File: src/rtl/fp_norm_pkg.sv
// Shared widths, constants and types for the FP adder normalise/round stage.
package fp_norm_pkg;

    localparam int MANT_W = 24;
    localparam int EXP_W  = 8;
    localparam int GRS_W  = 3;
    localparam int FP_W   = 32;
    localparam int WORK_W = MANT_W + GRS_W;

    localparam logic [EXP_W-1:0] EXP_MAX  = 8'hFF;
    localparam logic [EXP_W-1:0] EXP_ONE  = 8'h01;
    localparam logic [FP_W-1:0]  POS_ZERO = 32'h0000_0000;

    typedef enum logic [1:0] {
        IDLE,
        SHIFT,
        ROUND,
        DONE
    } norm_state_t;

    typedef struct packed {
        logic              sign;
        logic [EXP_W-1:0]  exponent;
        logic [MANT_W-2:0] fraction;
    } fp32_t;

endpackage

File: src/rtl/fp_normalize_round_if.sv
// Input (aligned sum) and output (packed result) handshakes of the normalise/round stage.
interface fp_normalize_round_if;
    import fp_norm_pkg::*;

    logic              in_valid;
    logic              in_ready;
    logic              in_sign;
    logic [EXP_W-1:0]  in_exponent;
    logic              in_carry;
    logic [WORK_W-1:0] in_mantissa;
    logic              in_bypass;
    logic [FP_W-1:0]   in_bypass_result;
    logic              out_valid;
    logic              out_ready;
    logic [FP_W-1:0]   out_result;
    logic              out_overflow;
    logic              out_underflow;

    modport slave (
        input  in_valid, in_sign, in_exponent, in_carry, in_mantissa,
               in_bypass, in_bypass_result, out_ready,
        output in_ready, out_valid, out_result, out_overflow, out_underflow
    );

    modport master (
        output in_valid, in_sign, in_exponent, in_carry, in_mantissa,
               in_bypass, in_bypass_result, out_ready,
        input  in_ready, out_valid, out_result, out_overflow, out_underflow
    );

endinterface

File: src/rtl/fp_round_rne.sv
// Round-to-nearest-even of a normalised (or subnormal) 27-bit working mantissa and packing.
module fp_round_rne
    import fp_norm_pkg::*;
(
    input  logic              sign_i,
    input  logic [WORK_W-1:0] mant_i,
    input  logic [EXP_W-1:0]  exp_i,
    output fp32_t             result_o,
    output logic              overflow_o,
    output logic              underflow_o
);

    logic              round_up;
    logic [MANT_W:0]   sig_sum;
    logic [MANT_W-1:0] sig;
    logic [EXP_W:0]    exp_adj;

    always_comb begin
        round_up = mant_i[2] & (mant_i[3] | mant_i[1] | mant_i[0]);
        sig_sum  = {1'b0, mant_i[WORK_W-1:GRS_W]} + {{MANT_W{1'b0}}, round_up};
        sig      = sig_sum[MANT_W-1:0];
        exp_adj  = {1'b0, exp_i};
        if (sig_sum[MANT_W]) begin
            sig     = {1'b1, {(MANT_W-1){1'b0}}};
            exp_adj = {1'b0, exp_i} + {{EXP_W{1'b0}}, 1'b1};
        end

        result_o.sign = sign_i;
        overflow_o    = 1'b0;
        if (sig[MANT_W-1] && (exp_adj >= {1'b0, EXP_MAX})) begin
            result_o.exponent = EXP_MAX;
            result_o.fraction = '0;
            overflow_o        = 1'b1;
        end else begin
            // A carry out of a subnormal sets the hidden bit, so exp_i (==1) becomes the field.
            result_o.exponent = sig[MANT_W-1] ? exp_adj[EXP_W-1:0] : '0;
            result_o.fraction = sig[MANT_W-2:0];
        end
        underflow_o = (result_o.exponent == '0);
    end

endmodule

File: src/rtl/fp_normalize_round.sv
// Iterative renormaliser (one left shift per cycle) followed by RNE rounding and IEEE single packing.
module fp_normalize_round
    import fp_norm_pkg::*;
(
    input  logic                 clk,
    input  logic                 reset,
    fp_normalize_round_if.slave  bus
);

    norm_state_t       state_q;
    logic [WORK_W-1:0] mant_q;
    logic [EXP_W-1:0]  exp_q;
    logic              sign_q;
    logic              in_ready_q;
    logic              out_valid_q;
    logic [FP_W-1:0]   result_q;
    logic              overflow_q;
    logic              underflow_q;

    logic [EXP_W-1:0]  eff_exp;
    logic [EXP_W:0]    inc_exp;
    logic [WORK_W-1:0] carry_mant;
    fp32_t             rnd_result;
    logic              rnd_overflow;
    logic              rnd_underflow;

    // Exponent 0 on an arithmetic input carries the same weight as exponent 1.
    assign eff_exp    = (bus.in_exponent == '0) ? EXP_ONE : bus.in_exponent;
    assign inc_exp    = {1'b0, eff_exp} + {{EXP_W{1'b0}}, 1'b1};
    assign carry_mant = {1'b1, bus.in_mantissa[WORK_W-1:2],
                         bus.in_mantissa[1] | bus.in_mantissa[0]};

    fp_round_rne u_round (
        .sign_i      (sign_q),
        .mant_i      (mant_q),
        .exp_i       (exp_q),
        .result_o    (rnd_result),
        .overflow_o  (rnd_overflow),
        .underflow_o (rnd_underflow)
    );

    always_ff @(posedge clk) begin
        if (reset) begin
            state_q     <= IDLE;
            mant_q      <= '0;
            exp_q       <= '0;
            sign_q      <= 1'b0;
            in_ready_q  <= 1'b1;
            out_valid_q <= 1'b0;
            result_q    <= POS_ZERO;
            overflow_q  <= 1'b0;
            underflow_q <= 1'b0;
        end else begin
            case (state_q)
                IDLE: begin
                    if (bus.in_valid && in_ready_q) begin
                        in_ready_q  <= 1'b0;
                        sign_q      <= bus.in_sign;
                        overflow_q  <= 1'b0;
                        underflow_q <= 1'b0;
                        if (bus.in_bypass) begin
                            result_q    <= bus.in_bypass_result;
                            out_valid_q <= 1'b1;
                            state_q     <= DONE;
                        end else if (bus.in_carry) begin
                            if (inc_exp >= {1'b0, EXP_MAX}) begin
                                result_q    <= {bus.in_sign, EXP_MAX, {(MANT_W-1){1'b0}}};
                                overflow_q  <= 1'b1;
                                out_valid_q <= 1'b1;
                                state_q     <= DONE;
                            end else begin
                                mant_q  <= carry_mant;
                                exp_q   <= inc_exp[EXP_W-1:0];
                                state_q <= SHIFT;
                            end
                        end else if (bus.in_mantissa == '0) begin
                            result_q    <= POS_ZERO;
                            out_valid_q <= 1'b1;
                            state_q     <= DONE;
                        end else begin
                            mant_q  <= bus.in_mantissa;
                            exp_q   <= eff_exp;
                            state_q <= SHIFT;
                        end
                    end
                end
                SHIFT: begin
                    // Stop at exponent 1 without the hidden bit: the value is subnormal.
                    if (mant_q[WORK_W-1] || (exp_q <= EXP_ONE)) begin
                        state_q <= ROUND;
                    end else begin
                        mant_q <= {mant_q[WORK_W-2:0], 1'b0};
                        exp_q  <= exp_q - EXP_ONE;
                    end
                end
                ROUND: begin
                    result_q    <= rnd_result;
                    overflow_q  <= rnd_overflow;
                    underflow_q <= rnd_underflow;
                    out_valid_q <= 1'b1;
                    state_q     <= DONE;
                end
                DONE: begin
                    if (bus.out_ready) begin
                        out_valid_q <= 1'b0;
                        in_ready_q  <= 1'b1;
                        state_q     <= IDLE;
                    end
                end
                default: begin
                    out_valid_q <= 1'b0;
                    in_ready_q  <= 1'b1;
                    state_q     <= IDLE;
                end
            endcase
        end
    end

    assign bus.in_ready      = in_ready_q;
    assign bus.out_valid     = out_valid_q;
    assign bus.out_result    = result_q;
    assign bus.out_overflow  = overflow_q;
    assign bus.out_underflow = underflow_q;

endmodule

File: src/flat_wrapper.sv
// flat-port wrapper written by rule: the top's interface ports become plain ports
module fp_normalize_round_flat import fp_norm_pkg::*;
  (clk, reset, bus_in_valid, bus_in_sign, bus_in_exponent, bus_in_carry, bus_in_mantissa, bus_in_bypass, bus_in_bypass_result, bus_out_ready, bus_in_ready, bus_out_valid, bus_out_result, bus_out_overflow, bus_out_underflow);
  fp_normalize_round_if bus_i ();
  input  logic clk;
  input  logic reset;
  input wire logic [$bits(bus_i.in_valid)-1:0] bus_in_valid;
  input wire logic [$bits(bus_i.in_sign)-1:0] bus_in_sign;
  input wire logic [$bits(bus_i.in_exponent)-1:0] bus_in_exponent;
  input wire logic [$bits(bus_i.in_carry)-1:0] bus_in_carry;
  input wire logic [$bits(bus_i.in_mantissa)-1:0] bus_in_mantissa;
  input wire logic [$bits(bus_i.in_bypass)-1:0] bus_in_bypass;
  input wire logic [$bits(bus_i.in_bypass_result)-1:0] bus_in_bypass_result;
  input wire logic [$bits(bus_i.out_ready)-1:0] bus_out_ready;
  output wire logic [$bits(bus_i.in_ready)-1:0] bus_in_ready;
  output wire logic [$bits(bus_i.out_valid)-1:0] bus_out_valid;
  output wire logic [$bits(bus_i.out_result)-1:0] bus_out_result;
  output wire logic [$bits(bus_i.out_overflow)-1:0] bus_out_overflow;
  output wire logic [$bits(bus_i.out_underflow)-1:0] bus_out_underflow;
  assign bus_i.in_valid = bus_in_valid;
  assign bus_i.in_sign = bus_in_sign;
  assign bus_i.in_exponent = bus_in_exponent;
  assign bus_i.in_carry = bus_in_carry;
  assign bus_i.in_mantissa = bus_in_mantissa;
  assign bus_i.in_bypass = bus_in_bypass;
  assign bus_i.in_bypass_result = bus_in_bypass_result;
  assign bus_i.out_ready = bus_out_ready;
  assign bus_in_ready = bus_i.in_ready;
  assign bus_out_valid = bus_i.out_valid;
  assign bus_out_result = bus_i.out_result;
  assign bus_out_overflow = bus_i.out_overflow;
  assign bus_out_underflow = bus_i.out_underflow;
  fp_normalize_round u_core (.clk(clk), .reset(reset), .bus(bus_i));
endmodule
File: config.mk
export PLATFORM = asap7
export DESIGN_NAME = fp_normalize_round_flat
export DESIGN_NICKNAME = d
export VERILOG_FILES = /design/src/rtl/fp_norm_pkg.sv /design/src/rtl/fp_normalize_round_if.sv /design/src/rtl/fp_round_rne.sv /design/src/rtl/fp_normalize_round.sv /design/src/flat_wrapper.sv
export SDC_FILE = /design/constraint.sdc
export NUM_CORES = 1
export LEC_CHECK = 0
export BUFFER_PORTS_ARGS = -buffer_cell BUFx2_ASAP7_75t_R
export CAP_MARGIN = 0
export CELL_PAD_IN_SITES_DETAIL_PLACEMENT = 1
export CELL_PAD_IN_SITES_GLOBAL_PLACEMENT = 1
export CORE_ASPECT_RATIO = 0.7
export CORE_MARGIN = 2
export CORE_UTILIZATION = 40
export CORNER = TC
export CTS_CLUSTER_DIAMETER = 10
export DETAILED_ROUTE_END_ITERATION = 10
export GPL_ROUTABILITY_DRIVEN = 0
export PLACE_DENSITY = 0.76
export REMOVE_ABC_BUFFERS = 1
export SLEW_MARGIN = 15
export SYNTH_ARGS = -nofsm -noshare
export SYNTH_HDL_FRONTEND = slang
export SYNTH_HIERARCHICAL = 1
export SYNTH_MINIMUM_KEEP_SIZE = 0
export SYNTH_SLANG_ARGS = --single-unit
export TNS_END_PERCENT = 50
File: constraint.sdc
# times in ps, capacitances in fF
create_clock -name clk -period 565 [get_ports clk]
set_input_delay 113 -clock clk [delete_from_list [all_inputs] [get_ports clk]]
set_output_delay 113 -clock clk [all_outputs]
set_load 5 [all_outputs]
==> results of run 1 <==
-- cells by family after synthesis --
kind of cell | after synthesis | share of synthesized area
AND/OR/NAND/NOR | 238 | 0.248
flip-flops | 74 | 0.235
AO/OA/AOI/OAI | 262 | 0.338
XOR/XNOR | 39 | 0.0680
buffers and inverters | 168 | 0.111
-- worst paths after layout --
path         slack, ps                        to            startpoint  cells past startpoint
min                 59      u_core/bus.out_valid  u_core/bus.out_valid                      1
max reg2reg         72  u_core/bus.out_result[7]     u_core/mant_q[21]                     10
min reg2reg         59      u_core/bus.out_valid  u_core/bus.out_valid                      1
max                 72  u_core/bus.out_result[7]     u_core/mant_q[21]                     10
-- Yosys cell counts, types with 16 or more instances --
cell,count
AND3x1,50
AND4x1,42
AO21x1,63
AOI211x1,36
BUFx2,54
DFFHQNx1,74
INVx1,99
NAND2x1,61
NOR2x1,28
OA211x2,90
OA21x2,40
XNOR2x2,16
XOR2x2,23
-- area by class of cell --
cell class | instances | share of cell area
well taps | 92 | 0.0269
flip-flops and latches | 74 | 0.216
clock inverters | 1 | 0.000731
repair buffers | 121 | 0.0914
inverters | 100 | 0.0440
clock buffers | 13 | 0.0171
multi-input cells | 539 | 0.603
-- metrics by stage --
step | area (µm²) | instances
6_report | 99.7 | 940
5_1_grt | 99.7 | 940
4_1_cts | 99.7 | 940
3_5_place_dp | 98.0 | 926
3_3_place_gp | 97.8 | 925
2_1_floorplan | 86.2 | 713
-- where the power goes --
part	internal (mW)	leakage [nW]	switching, mW
sequential	0.229	16.6	0.0393
clock	0.0577	2.31	0.0548
combinational	0.216	63.5	0.263
-- registers in the layout, indices dropped and copies added (netlist names) --
register                  flops
u_core/bus.out_result        32
u_core/mant_q                27
u_core/exp_q                  8
u_core/state_q                2
u_core/bus.in_ready           1
u_core/bus.out_overflow       1
u_core/bus.out_underflow      1
u_core/bus.out_valid          1
u_core/sign_q                 1
-- per-layer routing --
metal / GRT usage / vias to the layer above
M1: - / 2921
M2: 0.212 / 3947
M3: 0.116 / 452
M4: 0.0263 / 57
M5: 0.0180 / 0
M6: 0 / 0
M7: 0 / -
-- critical path, stage by stage, from the launching register on --
cell	delay, ps
DFFHQNx1	65
INVx1	31
AND4x1	39
AND4x1	73
AND4x1	42
XNOR2x2	38
OA33x2	80
OA21x2	45
AO21x1	22
AND4x1	19
AO21x1	22
==> metrics.log, run 1 <==
INFO  metric number_of_synthesized_register_bits = 74
INFO  metric kind_of_capture_point_of_the_worst_setup_path = register
INFO  metric finalNetCount = 919
INFO  metric clkSinkCount = 74
INFO  metric number_of_global_route_vias_before_repair = 6671
INFO  metric startpoint_type = register
INFO  metric synthDistinctLibCells = 41
INFO  metric tritoncts = built
INFO  metric numPortBuffers = 109
INFO  metric power.leakage = 82.4 nW
INFO  metric min_period_over_period = 0.873
INFO  metric finalMaxSlewViolations = 0
INFO  metric antenna_left = 0
INFO  metric total_power_consumption = 0.860 mW
INFO  metric fin_setup_tns = 0 ps
INFO  metric dieWidth = 22.1 µm
INFO  metric die_y = 16.7 µm
INFO  metric post-cts-setup-buffer-count = 0
INFO  metric post-synth-top-area-fraction = 0.235
INFO  metric ws_path_type = reg -> reg
INFO  metric clockRootBuffer = BUFx4
INFO  metric grt_first_pass_wirelength = 3670 µm
INFO  metric postCtsResizedCells = 0
INFO  metric combined_global_route_utilization_of_all_metal_layers = 0.0756
INFO  metric top_routing_layer_used = M5
INFO  metric routed_wirelength = 2360 µm
INFO  metric number_of_cts_inserted_buffers = 9
INFO  metric avgRoutedWirePerCell = 2.51 µm
INFO  metric max_cap_viol_count = 0
INFO  metric antenna_cells_inserted = 0
INFO  metric ctsHoldBuffers = 0
INFO  metric outcome = completed
INFO  metric required = 624 ps
INFO  metric clock_tree.htree_level_count = 3
INFO  metric synth_area_leaders = DFFHQNx1 23%, OA211x2 11%, AOI211x1 6.8%
INFO  metric layout_min_cycle_time = 493 ps
INFO  metric peak_clock_frequency_supported_by_timing = 2.03 GHz
INFO  metric hold_viol_final = 0
INFO  metric drcViolationCount = 0
INFO  metric ir_drop = 2.62 mV
INFO  metric grt_setup_unrepaired = no
INFO  metric fin_worst_hold_slack = 59.1 ps
INFO  metric detail_route.iter0.violations = 229
INFO  metric design.die.area = 369 µm²
INFO  metric final_util = 0.445
INFO  metric placementRows = 46
INFO  metric drt-m2-wl = 1130 µm
INFO  metric pin_count_of_the_biggest_net_entering_global_routing = 66
INFO  metric wl_m3 = 899 µm
INFO  metric first_pass_iters = 4
INFO  metric final_common_cell = BUFx2
INFO  metric clkSlewWorstSetupHoldPaths = 25 ps
INFO  metric yosysSeqAreaShare = 0.235
INFO  metric ys.warnings.count = 34
INFO  metric dr_wl_m4 = 258 µm
INFO  metric grt_overflow_total = 0
INFO  metric pnr_worst_setup_slack = 71.6 ps
INFO  metric most-common-layout-cells = 111 x BUFx2, 99 x INVx1, 90 x OA211x2, 73 x DFFHQNx1, 63 x AO21x1
INFO  metric worst-slew-pin-transition = 227 ps
INFO  metric via_count = 7377
INFO  metric detailedPlacementHpwl = 1760 µm
INFO  metric multi_input_comb_area = 60.2 µm²
INFO  metric area.sequential = 21.6 µm²
INFO  metric power_per_cell_area = 8630 nW/µm²
INFO  metric placement.setup.worst_slack = 84.9 ps
INFO  metric initial_utilization = 0.411
INFO  metric async_reset_ff_frac = 0
INFO  metric ys_dominant_reg_cell = DFFHQNx1
INFO  metric hold_path.class = reg -> reg
INFO  metric crit_path_max_fanout = 29
INFO  metric final-setup-viol-count = 0
INFO  metric cts-root-to-sink-buffers = 2
INFO  metric post_route_cells_drive_above_1_share = 0.396
INFO  metric ioPinCount = 110
INFO  metric arrival = 552 ps
INFO  metric core_region_area = 224 µm²
INFO  metric worst_clock_skew = 5.47 ps
INFO  metric area_growth = 8.43%
INFO  metric syn-cell-area = 92.0 µm²
INFO  metric slew_headroom = 0.289
INFO  metric drt-vias-per-instance = 7.85
INFO  metric count_of_fill_cells_added_during_filler_insertion = 1512
INFO  metric insertion_delay = 66 ps
INFO  metric average_cell_area_after_synthesis = 0.118 µm²
INFO  metric yosys.area.top_type = DFFHQNx1
INFO  metric synth_cells = 781
No activity file was read; power rests on OpenSTA's default activity.
==> inputs of run 2 (changes only) <==
--- a/config.mk
+++ b/config.mk
@@ -16,7 +16,7 @@
 export CTS_CLUSTER_DIAMETER = 10
 export DETAILED_ROUTE_END_ITERATION = 10
 export GPL_ROUTABILITY_DRIVEN = 0
-export PLACE_DENSITY = 0.76
+export PLACE_DENSITY = 0.79
 export REMOVE_ABC_BUFFERS = 1
 export SLEW_MARGIN = 15
 export SYNTH_ARGS = -nofsm -noshare
==> run 2 against run 1 <==
Count of clock-buffer cells in the layout is 2 higher. Die area stayed put. Combinational power is 0.8% lower. Via count is 0.14% higher. Fmax is 0.72% higher. Register-to-register slack better by 4 ps. Critical path type unchanged.
==> metrics.log, run 2 (synthesis results as in run 1) <==
INFO  metric outcome = completed
INFO  metric final-setup-viol-count = 0 (unchanged)
INFO  metric ir_drop = 2.10 mV (-20%)
INFO  metric grt_first_pass_wirelength = 3670 µm (about the same)
INFO  metric netSwitchingPower = 0.356 mW (-0.26%)
INFO  metric tritoncts = built
INFO  metric cts-root-to-sink-buffers = 2 (unchanged)
INFO  metric gr-usage-m3 = 0.119 (+0.00249)
INFO  metric gr-usage-m2 = 0.212 (about the same)
INFO  metric layout_min_cycle_time = 490 ps (-3.52 ps)
INFO  metric finalMaxSlewViolations = 0 (unchanged)
INFO  metric initial_utilization = 0.411 (unchanged)
INFO  metric m4_usage = 0.0285 (+0.00221)
INFO  metric combined_global_route_utilization_of_all_metal_layers = 0.0761 (+0.000454)
INFO  metric numPortBuffers = 109 (unchanged)
INFO  metric grt_overflow_total = 0 (unchanged)
INFO  metric first_pass_iters = 4 (unchanged)
INFO  metric antenna_cells_inserted = 0 (unchanged)
INFO  metric worst_clock_skew = 4.83 ps (-0.638 ps)
INFO  metric grt_setup_unrepaired = no
INFO  metric crit_path_max_fanout = 29 (unchanged)
INFO  metric die_y = 16.7 µm (unchanged)
INFO  metric core_region_area = 224 µm² (unchanged)
INFO  metric arrival = 549 ps (-3 ps)
INFO  metric finalNetCount = 918 (-0.11%)
INFO  metric dieWidth = 22.1 µm (unchanged)
INFO  metric switch_share = 0.417 (+0.00267)
INFO  metric min_period_over_period = 0.867 (-0.00623)
INFO  metric startpoint_type = register
INFO  metric max_cap_viol_count = 0 (unchanged)
INFO  metric drcViolationCount = 0 (unchanged)
INFO  metric finish.instance_area = 99.6 µm² (-0.13%)
INFO  metric hold_viol_final = 0 (unchanged)
INFO  metric clkSlewWorstSetupHoldPaths = 25 ps (about the same)
INFO  metric count_of_fill_cells_added_during_filler_insertion = 1533 (+1.4%)
INFO  metric ws_path_type = reg -> reg
INFO  metric total_power_consumption = 0.853 mW (-0.89%)
INFO  metric pin_count_of_the_biggest_net_entering_global_routing = 66 (unchanged)
INFO  metric post_route_cells_drive_above_1_share = 0.397 (+0.000711)
INFO  metric drt-vias-per-instance = 7.85 (about the same)
INFO  metric postCtsResizedCells = 0 (unchanged)
INFO  metric number_of_cts_inserted_buffers = 9 (unchanged)
INFO  metric post-cts-setup-buffer-count = 0 (unchanged)
INFO  metric clock_power_share = 0.127 (-0.004)
INFO  metric slew_headroom = 0.342 (+0.0525)
INFO  metric number_of_global_route_vias_before_repair = 6666 (-0.075%)
INFO  metric ioPinCount = 110 (unchanged)
INFO  metric hold_path.class = reg -> reg
INFO  metric ctsHoldBuffers = 0 (unchanged)
INFO  metric kind_of_capture_point_of_the_worst_setup_path = register
INFO  metric placementRows = 46 (unchanged)
INFO  metric clock_tree.htree_level_count = 3 (unchanged)
INFO  metric gr_busiest_metal = M2
INFO  metric antenna_left = 0 (unchanged)
INFO  metric worst-slew-pin-transition = 211 ps (-16.8 ps)
INFO  metric detail_route.iter0.violations = 200 (-13%)
INFO  metric area_growth = 8.29%
INFO  metric power_per_cell_area = 8560 nW/µm² (-0.76%)
INFO  metric most-common-layout-cells = 112 x BUFx2, 99 x INVx1, 90 x OA211x2, 73 x DFFHQNx1, 63 x AO21x1
INFO  metric power_frac_seq = 0.317 (+0.005)
INFO  metric detailedPlacementHpwl = 1790 µm (+2.1%)
INFO  metric routed_wirelength = 2360 µm (-0.21%)
INFO  metric insertion_delay = 65 ps (about the same)
INFO  metric design.die.area = 369 µm² (unchanged)
INFO  metric power.internal = 0.497 mW (-1.3%)
INFO  metric power.leakage = 82.1 nW (-0.37%)
INFO  metric required = 625 ps (about the same)
INFO  metric multi_input_comb_area = 60.2 µm² (unchanged)
INFO  metric largest_reg_flops = 32 (unchanged)
INFO  metric final_common_cell = BUFx2
INFO  metric peak_clock_frequency_supported_by_timing = 2.04 GHz (+0.72%)
INFO  metric clkSinkCount = 74 (unchanged)
INFO  metric fin_setup_tns = 0 ps (unchanged)
INFO  metric placed_area = 97.9 µm² (about the same)
INFO  metric via_count = 7387 (+0.14%)
INFO  metric avgRoutedWirePerCell = 2.51 µm (-0.32%)
INFO  metric clockRootBuffer = BUFx4
INFO  metric pwr-share-comb = 0.557 (about the same)
INFO  metric area.sequential = 21.6 µm² (unchanged)
[run 2: cell count changes in the layout (fill, tap and decap cells not counted)]
| cell | previous run | this run |
|---|---|---|
| BUFx2 | 111 | 112 |
| BUFx4f | 0 | 1 |
| BUFx10 | 1 | 2 |
| BUFx3 | 10 | 9 |
| BUFx24 | 1 | 0 |
[run 2: final timing paths]
kind | startpoint | end | slack, ps | cells after the start
worst max register to register | u_core/mant_q[14] | u_core/bus.out_result[6] | 75 | 10
worst min-delay path | u_core/bus.out_valid | u_core/bus.out_valid | 58 | 1
worst min register to register | u_core/bus.out_valid | u_core/bus.out_valid | 58 | 1
worst max-delay path | u_core/mant_q[14] | u_core/bus.out_result[6] | 75 | 10
[run 2: power groups by stage]
stage                     logic [mW]  clock network [mW]  registers, mW
after floorplan                0.381                   0          0.276
after global placement         0.469                   0          0.276
after detailed placement       0.474                   0          0.277
after CTS                      0.475               0.109          0.270
after global routing           0.499               0.114          0.273
final                          0.475               0.108          0.270
[run 2: final cells by class]
| type | count | share of cell area |
|---|---|---|
| multi-input combinational | 539 | 0.604 |
| sequential | 74 | 0.217 |
| timing repair buffer | 120 | 0.0906 |
| inverter | 100 | 0.0441 |
| tap | 92 | 0.0269 |
| clock buffer | 15 | 0.0167 |
| clock inverter | 1 | 0.000732 |
[run 2: critical path, cell delays in order (launching register included)]
cell and delay (ps):
DFFHQNx1 64, INVx1 36, AND4x1 39, AND4x1 71
AND4x1 42, XNOR2x2 39, OA33x2 79, OA21x2 44
AO21x1 22, AND4x1 19, AO21x1 22
[run 2: through the flow]
| stage | util | hold slack [ps] | instances | setup slack, ps |
|---|---|---|---|---|
| 5_1_grt | 0.445 | 59.5 | 941 | 57.1 |
| 3_5_place_dp | 0.437 | 58.6 | 925 | 83.0 |
| 6_report | 0.445 | 58.2 | 941 | 75.2 |
| 3_3_place_gp | 0.436 | 58.1 | 924 | 85.2 |
| 2_1_floorplan | - | 54.7 | 713 | 69.6 |
| 4_1_cts | 0.445 | 59.2 | 941 | 78.9 |
[run 2: per-layer routing]
| layer | routed length [µm] | part of all wire |
|---|---|---|
| M5 | 55 | 0.023 |
| M4 | 250 | 0.11 |
| M2 | 1130 | 0.48 |
| M3 | 924 | 0.39 |
| M6 | 0 | 0 |
| M7 | 0 | 0 |
==> inputs of run 3 (changes only) <==
==> constraint.sdc (replaced) <==
# times in ps, capacitances in fF
create_clock -name clk -period 565 [get_ports clk]
set_input_delay 0 -clock clk [delete_from_list [all_inputs] [get_ports clk]]
set_output_delay 0 -clock clk [all_outputs]
set_load 5 [all_outputs]
==> run 3 against run 2 <==
Sequential share of layout area shrank 0.49 points. Sequential cell count unchanged. Die area did not move. Via count increased by 2.4%. Largest power group unchanged. First-iteration DRC count down 7.0%. Critical path depth is 1 higher. Critical endpoint is now u_core/bus.out_result[24]. Non-clock buffer count is 34 higher. Sequential power is essentially flat. Register-to-register slack worse by 18 ps. Final cell count is 3.6% higher. Worst setup slack worse by 18 ps. Hold slack got worse by 55 ps.
==> metrics.log, run 3 (synthesis results as in run 1) <==
INFO  metric min_period_over_period = 0.899 (+0.0320)
INFO  metric setup.reg_to_reg.worst_slack = 57 ps (-18 ps)
INFO  metric detailedPlacementHpwl = 1750 µm (-2.1%)
INFO  metric routed_wirelength = 2390 µm (+1.2%)
INFO  metric hold_path.class = in -> reg
INFO  metric cts-root-to-sink-buffers = 2 (unchanged)
INFO  metric layout_min_cycle_time = 508 ps (+18.1 ps)
INFO  metric number_of_global_route_vias_before_repair = 6730 (+0.96%)
INFO  metric pin_count_of_the_biggest_net_entering_global_routing = 66 (unchanged)
INFO  metric clkSinkCount = 74 (unchanged)
INFO  metric crit_slowest_cell = OA33x2
INFO  metric via_count = 7563 (+2.4%)
INFO  metric rr_startpoint = u_core/mant_q[14]
INFO  metric grt_overflow_total = 0 (unchanged)
INFO  metric critPathTopFamily = simple AND/OR/NAND/NOR gates
INFO  metric worst_stage_delay_on_the_critical_path = 80 ps (about the same)
INFO  metric placementRows = 46 (unchanged)
INFO  metric arrival = 562 ps (+13 ps)
INFO  metric min_delay_path_depth = 5 (+4)
INFO  metric design.die.area = 369 µm² (unchanged)
INFO  metric timing.critical_path.buf_inv = 2 (+1)
INFO  metric area.sequential = 21.6 µm² (unchanged)
INFO  metric area_growth = 10.8%
INFO  metric die_y = 16.7 µm (unchanged)
INFO  metric finalMaxSlewViolations = 0 (unchanged)
INFO  metric ir_drop = 2.41 mV (+15%)
INFO  metric ws_path_type = reg -> reg
INFO  metric peak_clock_frequency_supported_by_timing = 1.97 GHz (-3.6%)
INFO  metric max_cap_viol_count = 0 (unchanged)
INFO  metric startpoint_type = register
INFO  metric clkSlewWorstSetupHoldPaths = 23 ps (-2 ps)
INFO  metric final_common_cell = BUFx2
INFO  metric final_util = 0.455 (+0.0103)
INFO  metric power_frac_seq = 0.315 (-0.002)
INFO  metric core_region_area = 224 µm² (unchanged)
INFO  metric slew_headroom = 0.196 (-0.146)
INFO  metric power_per_cell_area = 8380 nW/µm² (-2.1%)
INFO  metric avgRoutedWirePerCell = 2.45 µm (-2.3%)
INFO  metric count_of_fill_cells_added_during_filler_insertion = 1549 (+1.0%)
INFO  metric grt_setup_unrepaired = no
INFO  metric finalNetCount = 952 (+3.7%)
INFO  metric initial_utilization = 0.411 (unchanged)
INFO  metric outcome = completed
INFO  metric post_route_cells_drive_above_1_share = 0.420 (+0.0232)
INFO  metric clock_tree.htree_level_count = 3 (unchanged)
INFO  metric ioPinCount = 110 (unchanged)
INFO  metric most-common-layout-cells = 148 x BUFx2, 99 x INVx1, 90 x OA211x2, 73 x DFFHQNx1, 63 x AO21x1
INFO  metric antenna_cells_inserted = 0 (unchanged)
INFO  metric required = 619 ps (-6 ps)
INFO  metric drt-vias-per-instance = 7.76 (-1.2%)
INFO  metric pwr-share-comb = 0.571 (+0.014)
INFO  metric ff_to_ff_end = u_core/bus.out_result[24]
INFO  metric multi_input_comb_area = 60.2 µm² (unchanged)
INFO  metric worst_clock_skew = 4.20 ps (-0.628 ps)
INFO  metric netSwitchingPower = 0.358 mW (+0.53%)
INFO  metric clockRootBuffer = BUFx4
INFO  metric cp_cell_sequence = INVx1 -> AND4x1 -> AND4x1 -> AND4x1 -> XNOR2x2 -> OA33x2 -> AOI21x1 -> NAND2x1 -> OA211x2 -> AOI211x1 -> BUFx2
INFO  metric insertion_delay = 65 ps (about the same)
INFO  metric min-delay-start = bus_in_bypass_result[26]
INFO  metric crit_path_max_fanout = 29 (unchanged)
INFO  metric antenna_left = 0 (unchanged)
INFO  metric worst-slew-pin-transition = 257 ps (+46.8 ps)
INFO  metric fin_setup_tns = 0 ps (unchanged)
INFO  metric grt_first_pass_wirelength = 3630 µm (-1.2%)
INFO  metric combined_global_route_utilization_of_all_metal_layers = 0.0754 (-0.000627)
INFO  metric switch_share = 0.419 (+0.00130)
INFO  metric largest_reg_flops = 32 (unchanged)
INFO  metric final-setup-viol-count = 0 (unchanged)
INFO  metric dieWidth = 22.1 µm (unchanged)
INFO  metric worst_r2r_path_depth = 11 (+1)
INFO  metric number_of_cts_inserted_buffers = 9 (unchanged)
INFO  metric kind_of_capture_point_of_the_worst_setup_path = register
INFO  metric end_point_of_the_worst_hold_path = u_core/bus.out_result[26]
INFO  metric numPortBuffers = 109 (unchanged)
INFO  metric clock_power_share = 0.114 (-0.013)
INFO  metric tritoncts = built
INFO  metric worst_path_most_repeated_cell = AND4x1
INFO  metric drcViolationCount = 0 (unchanged)
INFO  metric first_pass_iters = 4 (unchanged)
INFO  metric power.internal = 0.497 mW (about the same)
INFO  metric detail_route.iter0.violations = 186 (-7.0%)
INFO  metric power.leakage = 84.5 nW (+2.8%)
INFO  metric hold_viol_final = 0 (unchanged)
INFO  metric postCtsResizedCells = 0 (unchanged)
==> run 3: cell count changes in the layout (fill, tap and decap cells not counted) <==
cell,previous run,this run
BUFx10,2,0
BUFx2,112,148
BUFx3,9,8
BUFx4f,1,2
BUFx6f,2,3
INVx3,1,0
==> run 3: worst register-to-register path, stage by stage, from the launching register on <==
cell,delay [ps]
DFFHQNx1,65
INVx1,37
AND4x1,39
AND4x1,73
AND4x1,43
XNOR2x2,39
OA33x2,80
AOI21x1,30
NAND2x1,11
OA211x2,42
AOI211x1,15
BUFx2,25
==> run 3: metal layers <==
metal,vias up,wire length [µm],GRT usage
M7,-,0,0
M6,0,0,0
M5,2,72,0.0181
M4,57,244,0.0261
M3,447,927,0.121
M2,4068,1140,0.206
M1,2989,-,-
==> run 3: final cells by class <==
type,count,area share
Multi-Input combinational cell,539,0.590
Sequential cell,74,0.212
Timing Repair Buffer,154,0.113
Inverter,100,0.0431
Tap cell,92,0.0263
Clock buffer,16,0.0149
==> run 3: power by group through the flow <==
stage	logic [mW]	clock network, mW	registers (mW)
CTS	0.488	0.0985	0.269
global placement	0.475	0	0.275
detailed placement	0.480	0	0.276
finish	0.488	0.0974	0.269
floorplan	0.381	0	0.276
global route	0.511	0.103	0.272
==> run 3: worst max-delay path by stage <==
stage	from	to	cells after the start
3_5_place_dp	u_core/mant_q[14]	u_core/bus.out_result[6]	10
5_1_grt	u_core/mant_q[14]	u_core/bus.out_result[24]	11
3_3_place_gp	u_core/mant_q[14]	u_core/bus.out_result[6]	10
6_report	u_core/mant_q[14]	u_core/bus.out_result[24]	11
2_1_floorplan	u_core/state_q[1]	u_core/exp_q[2]	5
4_1_cts	u_core/mant_q[14]	u_core/bus.out_result[24]	11
==> run 3: what timing repair did <==
item,4_1_cts,5_1_grt
setup buffers,0,0
hold endpoints to repair,16,1
hold buffers,33,1
==> run 3: metrics by stage <==
stage	std cells	hold slack, ps	total power, mW	instance area, µm²	worst slack (ps)
6_report	975	2.82	0.855	102	57.1
5_1_grt	975	0.280	0.886	102	40.8
4_1_cts	974	0.455	0.855	102	60.3
3_5_place_dp	925	26.2	0.756	97.9	79.4
3_3_place_gp	923	25.7	0.750	97.6	80.7
2_1_floorplan	713	-5.29	0.657	86.2	69.6
